$ cat src/rtl/branch_target_table_if.sv
// Lookup, single-write and bulk-load signal bundle for branch_target_table.
interface branch_target_table_if #(
  parameter int unsigned ADDR_W = 5,
  parameter int unsigned TGT_W  = 10
);
  logic [ADDR_W-1:0] addr;
  logic [TGT_W-1:0]  target_c;
  logic              hit_c;
  logic              wr_en;
  logic [ADDR_W-1:0] wr_addr;
  logic [TGT_W-1:0]  wr_data;
  logic              ld_start;
  logic              ld_valid;
  logic [TGT_W-1:0]  ld_data;
  logic              ld_ready;
  logic              busy;
  logic              ld_done;
  logic [ADDR_W:0]   ld_count;

  modport master (
    output addr, wr_en, wr_addr, wr_data, ld_start, ld_valid, ld_data,
    input  target_c, hit_c, ld_ready, busy, ld_done, ld_count
  );

  modport slave (
    input  addr, wr_en, wr_addr, wr_data, ld_start, ld_valid, ld_data,
    output target_c, hit_c, ld_ready, busy, ld_done, ld_count
  );
endinterface

$ cat src/rtl/branch_target_table.sv
// Writable branch-target lookup table with single-entry writes and streamed bulk load.
// Optional macro BTT_BYPASS_EN forwards same-cycle writes to the lookup port.
module branch_target_table #(
  parameter int unsigned ADDR_W = 5,
  parameter int unsigned TGT_W  = 10
) (
  input logic                  clk_i,
  input logic                  rst_ni,
  branch_target_table_if.slave bus
);
  localparam int unsigned DEPTH = 1 << ADDR_W;
  localparam int unsigned CNT_W = ADDR_W + 1;

  typedef enum logic [1:0] {IDLE, LOAD, DONE} state_e;

  state_e            state_q, state_d;
  logic [ADDR_W-1:0] ptr_q, ptr_d;
  logic [CNT_W-1:0]  cnt_q, cnt_d;
  logic [DEPTH-1:0]  valid_q, valid_d;
  logic [TGT_W-1:0]  data_q [DEPTH];
  logic              ld_ready_q, busy_q, ld_done_q;

  logic              clr_valid;
  logic              beat;
  logic              wr_single;
  logic              we_c;
  logic [ADDR_W-1:0] waddr_c;
  logic [TGT_W-1:0]  wdata_c;
  logic              lookup_hit;
  logic [TGT_W-1:0]  lookup_tgt;

  // Next-state logic; a start pulse takes priority over a same-cycle single write.
  always_comb begin
    state_d   = state_q;
    ptr_d     = ptr_q;
    cnt_d     = cnt_q;
    clr_valid = 1'b0;
    beat      = 1'b0;
    wr_single = 1'b0;
    unique case (state_q)
      IDLE: begin
        if (bus.ld_start) begin
          state_d   = LOAD;
          clr_valid = 1'b1;
          ptr_d     = '0;
          cnt_d     = '0;
        end else if (bus.wr_en) begin
          wr_single = 1'b1;
        end
      end
      LOAD: begin
        if (bus.ld_valid) begin
          beat  = 1'b1;
          ptr_d = ptr_q + ADDR_W'(1);
          cnt_d = (cnt_q == CNT_W'(DEPTH)) ? cnt_q : cnt_q + CNT_W'(1);
          if (ptr_q == ADDR_W'(DEPTH - 1)) state_d = DONE;
        end
      end
      DONE:    state_d = IDLE;
      default: state_d = IDLE;
    endcase
  end

  // Shared write port for single writes and load beats.
  always_comb begin
    we_c    = beat | wr_single;
    waddr_c = beat ? ptr_q : bus.wr_addr;
    wdata_c = beat ? bus.ld_data : bus.wr_data;
    valid_d = valid_q;
    if (clr_valid) valid_d = '0;
    if (we_c) valid_d[waddr_c] = 1'b1;
  end

  always_ff @(posedge clk_i or negedge rst_ni) begin
    if (!rst_ni) begin
      state_q    <= IDLE;
      ptr_q      <= '0;
      cnt_q      <= '0;
      valid_q    <= '0;
      ld_ready_q <= 1'b0;
      busy_q     <= 1'b0;
      ld_done_q  <= 1'b0;
    end else begin
      state_q    <= state_d;
      ptr_q      <= ptr_d;
      cnt_q      <= cnt_d;
      valid_q    <= valid_d;
      ld_ready_q <= (state_d == LOAD);
      busy_q     <= (state_d != IDLE);
      ld_done_q  <= (state_d == DONE);
    end
  end

  // Target storage carries no reset; the valid bits gate every read.
  always_ff @(posedge clk_i) begin
    if (we_c) data_q[waddr_c] <= wdata_c;
  end

  always_comb begin
    lookup_hit = valid_q[bus.addr];
    lookup_tgt = lookup_hit ? data_q[bus.addr] : '0;
`ifdef BTT_BYPASS_EN
    if (we_c && (waddr_c == bus.addr)) begin
      lookup_hit = 1'b1;
      lookup_tgt = wdata_c;
    end
`endif
  end

  assign bus.hit_c    = lookup_hit;
  assign bus.target_c = lookup_tgt;
  assign bus.ld_ready = ld_ready_q;
  assign bus.busy     = busy_q;
  assign bus.ld_done  = ld_done_q;
  assign bus.ld_count = cnt_q;
endmodule

$ cat src/flat_wrapper.sv
// flat-port wrapper written by rule: the top's interface ports become plain ports
module branch_target_table_flat 
#(
  parameter int unsigned ADDR_W = 5,
  parameter int unsigned TGT_W  = 10
)
  (clk_i, rst_ni, bus_addr, bus_wr_en, bus_wr_addr, bus_wr_data, bus_ld_start, bus_ld_valid, bus_ld_data, bus_target_c, bus_hit_c, bus_ld_ready, bus_busy, bus_ld_done, bus_ld_count);
  branch_target_table_if #(.ADDR_W(ADDR_W), .TGT_W(TGT_W)) bus_i ();
  input logic clk_i;
  input logic rst_ni;
  input wire logic [$bits(bus_i.addr)-1:0] bus_addr;
  input wire logic [$bits(bus_i.wr_en)-1:0] bus_wr_en;
  input wire logic [$bits(bus_i.wr_addr)-1:0] bus_wr_addr;
  input wire logic [$bits(bus_i.wr_data)-1:0] bus_wr_data;
  input wire logic [$bits(bus_i.ld_start)-1:0] bus_ld_start;
  input wire logic [$bits(bus_i.ld_valid)-1:0] bus_ld_valid;
  input wire logic [$bits(bus_i.ld_data)-1:0] bus_ld_data;
  output wire logic [$bits(bus_i.target_c)-1:0] bus_target_c;
  output wire logic [$bits(bus_i.hit_c)-1:0] bus_hit_c;
  output wire logic [$bits(bus_i.ld_ready)-1:0] bus_ld_ready;
  output wire logic [$bits(bus_i.busy)-1:0] bus_busy;
  output wire logic [$bits(bus_i.ld_done)-1:0] bus_ld_done;
  output wire logic [$bits(bus_i.ld_count)-1:0] bus_ld_count;
  assign bus_i.addr = bus_addr;
  assign bus_i.wr_en = bus_wr_en;
  assign bus_i.wr_addr = bus_wr_addr;
  assign bus_i.wr_data = bus_wr_data;
  assign bus_i.ld_start = bus_ld_start;
  assign bus_i.ld_valid = bus_ld_valid;
  assign bus_i.ld_data = bus_ld_data;
  assign bus_target_c = bus_i.target_c;
  assign bus_hit_c = bus_i.hit_c;
  assign bus_ld_ready = bus_i.ld_ready;
  assign bus_busy = bus_i.busy;
  assign bus_ld_done = bus_i.ld_done;
  assign bus_ld_count = bus_i.ld_count;
  branch_target_table #(.ADDR_W(ADDR_W), .TGT_W(TGT_W)) u_core (.clk_i(clk_i), .rst_ni(rst_ni), .bus(bus_i));
endmodule
$ cat config.mk
export PLATFORM = asap7
export DESIGN_NAME = branch_target_table_flat
export DESIGN_NICKNAME = d
export VERILOG_FILES = /design/src/rtl/branch_target_table_if.sv /design/src/rtl/branch_target_table.sv /design/src/flat_wrapper.sv
export SDC_FILE = /design/constraint.sdc
export NUM_CORES = 1
export LEC_CHECK = 0
export ABC_AREA = 1
export ABC_CLOCK_PERIOD_IN_PS = 264
export BUFFER_PORTS_ARGS = -buffer_cell BUFx4_ASAP7_75t_R
export CORE_MARGIN = 1
export CORE_UTILIZATION = 63
export CORNER = BC
export CTS_CLUSTER_SIZE = 24
export DETAILED_ROUTE_END_ITERATION = 8
export GPL_TIMING_DRIVEN = 0
export MAX_ROUTING_LAYER = M5
export PLACE_DENSITY = 0.83
export SLEW_MARGIN = 25
export SYNTH_ARGS = -nofsm -noshare
export SYNTH_HDL_FRONTEND = slang
export SYNTH_SLANG_ARGS = --single-unit
$ cat constraint.sdc
# times in ps, capacitances in fF
create_clock -name clk_i -period 264 [get_ports clk_i]
set_input_delay 26.4 -clock clk_i [delete_from_list [all_inputs] [get_ports clk_i]]
set_output_delay 26.4 -clock clk_i [all_outputs]
set_load 0.5 [all_outputs]
==> results of run 1 <==
-- synthesized netlist by cell type (all sizes together) --
| master | number |
|---|---|
| OAI22 | 1 |
| AND3 | 13 |
| INV | 353 |
| OA21 | 70 |
| OAI21 | 754 |
| NOR2 | 48 |
| NAND2 | 261 |
| OR2 | 1 |
| AO21 | 82 |
| DFFASRHQN | 46 |
| OA211 | 1 |
| OR4 | 1 |
| TIEHI | 1 |
| AOI21 | 207 |
| NAND3 | 4 |
| AOI22 | 3 |
| DFFHQN | 320 |
| BUF | 210 |
| AND2 | 11 |
-- registers in the layout, indices dropped and copies added (netlist names) --
register and cells:
u_core.state_q 1, u_core.valid_q 32, u_core.bus.busy 1, u_core.bus.ld_count 6, u_core.bus.ld_done 1, u_core.data_q 320, u_core.ptr_q 5
-- critical path, stage by stage, from the launching register on --
cell,delay [ps]
DFFASRHQNx1,50
NOR2x1,15
OAI21x1,13
AOI21x1,9
OAI21x1,13
AOI21x1,13
NOR2x2,15
BUFx6f,18
NOR2x1,9
BUFx4f,13
-- how the worst max path moves through the flow --
stage	to	cells after the start
2_1_floorplan	u_core.data_q[24][6]	11
3_3_place_gp	u_core.data_q[18][7]	11
3_5_place_dp	u_core.data_q[18][8]	11
4_1_cts	bus_hit_c	9
5_1_grt	bus_target_c[1]	9
6_report	bus_target_c[7]	9
-- cells by family after synthesis --
kind of cell | after synthesis | synth area share
AOI/OAI and AO/OA | 1118 | 0.4178
buffers and inverters | 563 | 0.1113
DFF | 366 | 0.3640
other | 1 | 0.0001438
and+or+nand+nor | 339 | 0.1068
-- through the flow --
stage	utilization	area, um2	total power [W]	TNS [ps]	setup slack [ps]
3_3_place_gp	0.6596	316.3	0.008459	-6843	-32.30
5_1_grt	0.7044	337.7	0.01072	-280.7	-12.67
4_1_cts	0.6897	330.7	0.01022	-60.69	-6.911
6_report	0.7044	337.7	0.01050	-63.94	-7.430
3_5_place_dp	0.6596	316.3	0.008544	-7703	-35.99
2_1_floorplan	-	306.2	0.007903	0	14.25
-- routing by layer --
layer  vias up  global-route usage  wire (um)
M1        8137                   -          -
M2       13020              0.4064       2609
M3        2243              0.3882       4577
M4         177             0.05549       1593
M5           0             0.02821        231
M6           0                   -          0
M7           -                   -          0
-- cell type report --
class | instances | area [um2] | area share
buffer | 210 | 20.35 | 0.06027
clock buffer | 32 | 7.713 | 0.02284
clock inverter | 5 | 0.7582 | 0.002245
inverter | 353 | 15.66 | 0.04637
multi-input combinational | 1457 | 160.7 | 0.4760
sequential | 366 | 110.8 | 0.3279
tap | 162 | 4.724 | 0.01399
tie | 46 | 2.012 | 0.005958
timing repair buffer | 150 | 15.02 | 0.04447
-- repair_timing --
item | 4_1_cts | 5_1_grt
setup buffers | 26 | 34
setup endpoints to repair | 364 | 291
hold endpoints to repair | 66 | 0
resized for setup | 38 | 136
gates cloned | 1 | 8
pin swaps | 10 | 28
hold buffers | 29 | 0
-- placed cells by master, fill, tap and decap left out, types with 11 or more instances in the layout --
cell,netlist,layout
NOR2x1,43,40
DFFHQNx1,320,320
DFFASRHQNx1,46,46
BUFx6f,35,61
BUFx16f,0,18
OA21x2,70,70
AND2x2,11,11
OAI21x1,754,754
AO21x1,82,82
TIEHIx1,1,46
BUFx4,1,42
NAND2x1,241,231
NAND2x2,20,30
BUFx2,150,97
BUFx4f,0,31
BUFx3,22,134
INVx1,349,348
AOI21x1,207,207
-- report_power, final --
part / switching, W / total (W) / internal (W)
combinational: 0.00304 / 0.00468 / 0.00164
sequential: 0.000524 / 0.00420 / 0.00367
clock: 0.000797 / 0.00162 / 0.000822
==> flow_summary.toml, run 1 <==
[outcome]
status = "finished, violations left"
violations = "negative hold slack, negative setup slack"

[global_routing]
grt_first_pass_wirelength_um = 12600
grt_max_degree = 47
grt_overflow = 0
grt_pass1_vias = 19970
grt_usage = 0.2360

[clock_tree]
clk_path_buf_depth = 3
cts_root_buffer = "BUFx8"
cts.sinks = 366
cts_buffers = 21
tritoncts = "built"
clk_pin_slew_ps = 23
htreeDepth = 1
clk_latency_ps = 72

[drt]
wire_per_inst_um = 3.240
ant_nets = 0
firstDrtPassIters = 4
drc_errors = 0
wl_um = 9011
viasPerCell = 8.479
via_count = 23580
drtIter0Drc = 432

[min_path]
hp-class = "input pin to flip-flop"
min-delay-start = "bus_wr_data[0]"
min_path_cells = 5
holdPathEnd = "u_core.data_q[2][0]"

[die]
die_x_um = 23.98
num_rows = 81
io_pins = 55
fp.dieH_um = 23.98
core_um2 = 479.5
initial_core_util = 0.6346
dieArea_um2 = 574.8

[synth]
synth_top_area_cell = "DFFHQNx1"
synth-warning-count = 1
syn_inst = 2387
netlist_area_um2 = 304.3
netlist.area_leader.share = 0.3067
ys_seq_area_frac = 0.3640
ys_ff_latch = 366
syn_avg_cell_area_um2 = 0.1275
synth_area_leaders = "DFFHQNx1 31%, OAI21x1 29%, AOI21x1 7.9%, NAND2x1 6.9%, DFFASRHQNx1 5.7%"
synth.distinct_cells = 30

[critical_path]
r2r-start = "u_core.bus.ld_done"
rr_worst_depth = 10
end_kind = "primary output"
worstPathArrival_ps = 245
reg2reg_slack_ps = -1
cp-start-kind = "flip-flop"
worstPathRequired_ps = 238
crit_type = "flip-flop to primary output"
startpoint = "u_core.valid_q[3]"
critPathMaxFanout = 5
regToRegEndpoint = "u_core.data_q[19][6]"

[power_and_ir_drop]
peakVddDrop_v = 0.01887
power_leakage_nw = 199.8
pwr_density_cell_nw_per_um2 = 31090

[timing]
final_max_slew_viol_count = 0
period_minus_slack_ps = 271.4
rsz0062_at_grt = "true"
fin_crit_sh = 1.028
max_slew_margin = 0.2985
hold_violations = 2
tightest_slew_ps = 224.5
setup_ws_ps = -7.430
timing.fmax_mhz = 3684
finalSetupViolations = 11
fin_skew_ps = 8.024
fin_hold_ws_ps = -0.2988

[placement]
port_buffers = 52
dpl.hpwl_um = 6391
placed_cells = 2646
globalplace.congestion = 0.7720

[cells_and_area]
fillCellCount = 2350
n_antenna_cell = 0
syn2layout_area_growth_pct = 11.00
drive_gt1_frac = 0.2043
stdcell_count = 2781
nets = 2640

[flow_run]
maxCapViolations = 0
No activity file was read; power rests on OpenSTA's default activity.
==> run 2, diff against run 1 <==
--- a/config.mk
+++ b/config.mk
@@ -8,14 +8,18 @@
 export ABC_AREA = 1
 export ABC_CLOCK_PERIOD_IN_PS = 264
 export BUFFER_PORTS_ARGS = -buffer_cell BUFx4_ASAP7_75t_R
+export CELL_PAD_IN_SITES_DETAIL_PLACEMENT = 0
+export CELL_PAD_IN_SITES_GLOBAL_PLACEMENT = 1
 export CORE_MARGIN = 1
-export CORE_UTILIZATION = 63
+export CORE_UTILIZATION = 51
 export CORNER = BC
 export CTS_CLUSTER_SIZE = 24
 export DETAILED_ROUTE_END_ITERATION = 8
 export GPL_TIMING_DRIVEN = 0
+export HOLD_SLACK_MARGIN = 10.0
 export MAX_ROUTING_LAYER = M5
-export PLACE_DENSITY = 0.83
+export PLACE_DENSITY = 0.84
+export SETUP_SLACK_MARGIN = 2.0
 export SLEW_MARGIN = 25
 export SYNTH_ARGS = -nofsm -noshare
 export SYNTH_HDL_FRONTEND = slang
==> run 2 against run 1 <==
The run ends with negative setup slack unresolved. Global-route usage down 2.9 points. Sequential power about the same. Clock skew down 0.87 ps. Maximum frequency down 1.3%. Clock power up 4%. Setup slack worse by 3.5 ps. Die area up 21%. Combinational power about the same. Worst hold slack better by 17 ps. First-iteration DRC count down 17%. Sequential share of layout area down 0.19 points. Routed wire length up 6.7%. Largest cell class unchanged. Largest power group unchanged.
==> flow_summary.toml, run 2 (synthesized netlist as in run 1, its figures left out) <==
[timing]
period_minus_slack_ps = 275.0
setup_ws_ps = -10.95
hold_violations = 0
max_slew_margin = 0.3780
timing.fmax_mhz = 3637
fin_crit_sh = 1.041
finalSetupViolations = 10
final_max_slew_viol_count = 0
fin_hold_ws_ps = 16.38
rsz0062_at_grt = "true"
fin_setup_tns_ps = -86.05
fin_skew_ps = 7.149
tightest_slew_ps = 199.0

[power_and_ir_drop]
peakVddDrop_v = 0.008000
power_leakage_nw = 201.1
power_w = 0.01056
pwr_density_cell_nw_per_um2 = 31100

[cells_and_area]
fin_area_um2 = 339.7
syn2layout_area_growth_pct = 11.65
multi_input_area_um2 = 161.0
nets = 2659
layout_common_cells = "754 x OAI21x1, 348 x INVx1, 320 x DFFHQNx1"
n_antenna_cell = 0
final_common_cell = "OAI21x1"
fillCellCount = 3038
largest_reg_flops = 320
drive_gt1_frac = 0.2115
seq_area_um2 = 110.8
top_register = "u_core.data_q"

[placement]
dpl.hpwl_um = 6742
globalplace.congestion = 0.7662
place_area_um2 = 316.8
port_buffers = 52
dp_slack_ps = -40.35

[critical_path]
cp_common_cell = "NAND2x1"
cp_top_family = "buffers and inverters"
critPathMaxFanout = 10
crit_type = "input pin to primary output"
max_stage_delay_ps = 43
worstPathArrival_ps = 249
worstPathRequired_ps = 238
path_buf_inv = 5
worstPathCellList = "BUFx4 > INVx1 > BUFx2 > BUFx2 > OAI21x1 > NAND2x1 > AOI21x1 > NAND2x1 > NAND2x1 > NOR2x1 > BUFx4f"
end_kind = "primary output"
cp_slowest_cell = "BUFx2"
cp-start-kind = "input pin"

[clock_tree]
clk_pin_slew_ps = 15
cts.sinks = 366
htreeDepth = 1
cts_root_buffer = "BUFx8"
clk_latency_ps = 71
tritoncts = "built"
cts_buffers = 21
clk_path_buf_depth = 3

[die]
io_pins = 55
die_x_um = 26.42
dieArea_um2 = 698.2
num_rows = 90
initial_core_util = 0.5141
core_um2 = 591.8
fp.dieH_um = 26.42

[global_routing]
grt_pass1_vias = 19710
grt_first_pass_wirelength_um = 13120
grt_max_degree = 47
grt_overflow = 0
grt_usage = 0.2070

[drt]
viasPerCell = 8.350
via_count = 23530
wire_per_inst_um = 3.412
wl_um = 9615
firstDrtPassIters = 4
drtIter0Drc = 358
drc_errors = 0
ant_nets = 0

[outcome]
violations = "negative setup slack"
status = "finished, violations left"

[flow_run]
maxCapViolations = 0

[min_path]
hp-class = "input pin to flip-flop"
-- run 2: cell count changes in the layout (fill, tap and decap cells not counted), moves of 2 or more --
| cell | change |
|---|---|
| BUFx4 | +4 |
| INVx3 | +2 |
| NAND2x1 | -3 |
| BUFx4f | -8 |
| BUFx12 | +2 |
| BUFx2 | +38 |
| NAND2x2 | +3 |
| BUFx8 | +4 |
| BUFx3 | -21 |
-- run 2: worst paths after layout --
kind / startpoint / endpoint / slack (ps) / cells past startpoint
worst min register to register: u_core.valid_q[9] / u_core.valid_q[9] / 39 / 1
worst max register to register: u_core.bus.ld_done / u_core.data_q[25][3] / 6 / 12
max in group asynchronous: rst_ni / u_core.valid_q[20] / 188 / 4
worst max-delay path: bus_addr[0] / bus_target_c[7] / -11 / 11
worst min-delay path: bus_wr_data[1] / u_core.data_q[3][1] / 16 / 6
min in group asynchronous: rst_ni / u_core.bus.ld_count[5] / 17 / 4
-- run 2: layout make-up --
type                            instances  area share
Timing Repair Buffer                  169     0.04743
Clock buffer                           31     0.02438
Tap cell                              180     0.01545
Buffer                                210     0.05923
Tie cell                               46    0.005923
Multi-Input combinational cell       1457      0.4739
Inverter                              353     0.04605
Clock inverter                          6    0.001631
Sequential cell                       366      0.3260
-- run 2: power breakdown --
group	switching (W)	total (W)	internal [W]
clock	0.000798	0.00169	0.000895
combinational	0.00305	0.00468	0.00163
sequential	0.000514	0.00419	0.00367
-- run 2: timing repair --
action / in CTS / in global routing
resized for setup: 66 / 93
pin swaps: 12 / 17
endpoints found under the setup margin: 366 / 328
cloned: 2 / 17
hold endpoints to repair: 72 / 2
setup buffers: 15 / 37
hold buffers: 46 / 1
-- run 2: worst reg2reg max path, stage by stage, from the launching register on --
cell and delay [ps]:
DFFASRHQNx1 49, INVx3 10, NOR2x2 10, NAND2x2 11, BUFx6f 18, BUFx12f 16
BUFx3 14, OAI21x1 10, BUFx6f 18, AND3x4 34, NAND2x2 15, BUFx3 26
OAI21x1 13
-- run 2: per-stage QoR --
step / utilization / std cells
after global routing: 0.5740 / 2818
final: 0.5740 / 2818
after CTS: 0.5616 / 2764
after detailed placement: 0.5353 / 2664
after floorplan: - / 2432
after global placement: 0.5353 / 2664
-- run 2: metal layers --
layer | GRT usage | up-vias | wire length [um]
M3 | 0.3299 | 1866 | 4746
M1 | - | 8175 | -
M6 | - | 0 | 0
M2 | 0.3642 | 13330 | 3240
M7 | - | - | 0
M4 | 0.05285 | 157 | 1398
M5 | 0.02589 | 0 | 230
==> run 3, diff against run 2 <==
==> constraint.sdc (replaced) <==
# times in ps, capacitances in fF
create_clock -name clk_i -period 264 [get_ports clk_i]
set_input_delay 52.8 -clock clk_i [delete_from_list [all_inputs] [get_ports clk_i]]
set_output_delay 52.8 -clock clk_i [all_outputs]
set_load 0.5 [all_outputs]
==> run 3 against run 2 <==
The flow still finishes with violations (negative setup slack). Total power fell by 0.44%. Clock power fell by 5%. Sequential share of layout area decreased by 0.18 points. Register-to-register slack got worse by 3 ps. Non-clock buffer count fell by 27. Critical path depth fell by 1. Die area did not move. Final area grew 0.55%. Core utilization rose by 0.32 points. Routed wire length barely moved.
==> flow_summary.toml, run 3 (synthesized netlist as in run 1, its figures left out) <==
[die]
fp.dieH_um = 26.42
core_um2 = 591.8
initial_core_util = 0.5141
io_pins = 55
dieArea_um2 = 698.2
die_x_um = 26.42
num_rows = 90

[critical_path]
critPathMaxFanout = 10
worstPathCellList = "BUFx2 > INVx4 > BUFx4f > AOI21x1 > OAI21x1 > AOI21x1 > NAND2x1 > NAND2x1 > NOR2x1 > BUFx4"
r2r-start = "u_core.bus.ld_done"
cp-start-kind = "input pin"
rr_worst_depth = 13
startpoint = "bus_addr[2]"
worstPathRequired_ps = 211
max_stage_delay_ps = 29
cp_top_family = "buffers and inverters"
crit_type = "input pin to primary output"
path_depth = 10
end_kind = "primary output"
reg2reg_slack_ps = 3
path_buf_inv = 4
regToRegEndpoint = "u_core.valid_q[29]"
worstSetupEndpoint = "bus_target_c[4]"
cp_slowest_cell = "BUFx4f"
worstPathArrival_ps = 253

[timing]
fin_crit_sh = 1.159
fin_hold_ws_ps = 13.32
max_slew_margin = 0.6914
finalSetupViolations = 11
fin_skew_ps = 8.233
hold_violations = 0
setup_ws_ps = -41.85
final_max_slew_viol_count = 0
rsz0062_at_grt = "true"
period_minus_slack_ps = 305.9
timing.fmax_mhz = 3270
tightest_slew_ps = 98.76

[cells_and_area]
top_register = "u_core.data_q"
nets = 2632
fin_area_um2 = 341.6
final_common_cell = "OAI21x1"
largest_reg_flops = 320
drive_gt1_frac = 0.2049
stdcell_count = 2791
layout_common_cells = "754 x OAI21x1, 347 x INVx1, 320 x DFFHQNx1"
n_antenna_cell = 0
syn2layout_area_growth_pct = 12.27

[placement]
port_buffers = 52
globalplace.congestion = 0.7248
dp_slack_ps = -92.49
dpl.hpwl_um = 6736
place_area_um2 = 316.8
placed_cells = 2664

[clock_tree]
htreeDepth = 1
clk_pin_slew_ps = 16
cts_root_buffer = "BUFx8"
tritoncts = "built"
clk_latency_ps = 72
clk_path_buf_depth = 3
cts_buffers = 21
cts.sinks = 366

[min_path]
hp-class = "input pin to flip-flop"

[drt]
wl_m4_um = 1406
wl_m3_um = 4757
wl_um = 9623
firstDrtPassIters = 5
ant_nets = 0
viasPerCell = 8.403
drc_errors = 0
m2_length_um = 3235
drtIter0Drc = 356
via_count = 23450
wire_per_inst_um = 3.448

[global_routing]
busiest_layer = "M2"
m3_usage = 0.3342
grt_max_degree = 26
m2_usage = 0.3658
grt_first_pass_wirelength_um = 13200
grt_overflow = 0
grt_usage = 0.2085
grt_pass1_vias = 19860
m4_usage = 0.05280

[power_and_ir_drop]
power_leakage_nw = 203.1
pwr_density_cell_nw_per_um2 = 30790
power_w = 0.01052
peakVddDrop_v = 0.007962

[outcome]
violations = "negative setup slack"
status = "finished, violations left"

[flow_run]
maxCapViolations = 0
[run 3: area by class of cell]
cell class              count  area (um2)
plain buffers             210       23.84
clock buffers              32       7.757
clock inverters             5      0.4520
fillers                  3116       250.2
inverters                 353       15.72
multi-input cells        1457       161.2
flip-flops and latches    366       110.8
well taps                 180       5.249
tie cells                  46       2.012
repair buffers            142       14.65
[run 3: how the worst min path moves through the flow]
stage	from	end	slack (ps)	cells past startpoint
after detailed placement	u_core.bus.ld_count[4]	u_core.bus.ld_count[4]	38	1
final	bus_ld_data[2]	u_core.data_q[3][2]	13	3
after floorplan	rst_ni	u_core.bus.busy	36	0
after global placement	u_core.valid_q[9]	u_core.valid_q[9]	38	1
after CTS	bus_ld_data[2]	u_core.data_q[2][2]	11	3
after global routing	bus_ld_data[2]	u_core.data_q[3][2]	11	3
[run 3: where the power goes]
group | switching [W] | total (W) | internal [W]
clock network | 0.000789 | 0.00161 | 0.000822
registers | 0.000510 | 0.00418 | 0.00367
logic | 0.00306 | 0.00472 | 0.00167
total | 0.00436 | 0.0105 | 0.00616
[run 3: worst register-to-register path: stages, from the launching register on]
cell and delay (ps):
DFFASRHQNx1 50, INVx3 11, NOR2x2 10, NAND2x2 15, BUFx6f 19, BUFx3 17, NAND2x1 7, OAI21x1 7
BUFx6f 18, AND3x4 36, NAND2x2 14, BUFx6f 19, BUFx6f 15, OAI21x1 6
[run 3: routing by layer]
| metal | share of wire | vias up |
|---|---|---|
| M4 | 0.15 | 154 |
| M5 | 0.023 | 0 |
| M7 | 0 | - |
| M2 | 0.34 | 13310 |
| M1 | - | 8121 |
| M6 | 0 | 0 |
| M3 | 0.49 | 1865 |
[run 3: per-stage QoR]
stage / utilization / setup TNS, ps
after floorplan: - / 0
after global placement: 0.5353 / -7543
after detailed placement: 0.5353 / -8420
after CTS: 0.5639 / -355.7
after global routing: 0.5772 / -459.5
final: 0.5772 / -401.8
[run 3: repair_timing]
| action | CTS | global route |
|---|---|---|
| hold buffers | 5 | 0 |
| gates cloned | 5 | 11 |
| endpoints found under the setup margin | 366 | 327 |
| setup buffers | 28 | 42 |
| hold endpoints to repair | 48 | 0 |
| resized for setup | 165 | 92 |
| pin swaps | 19 | 22 |
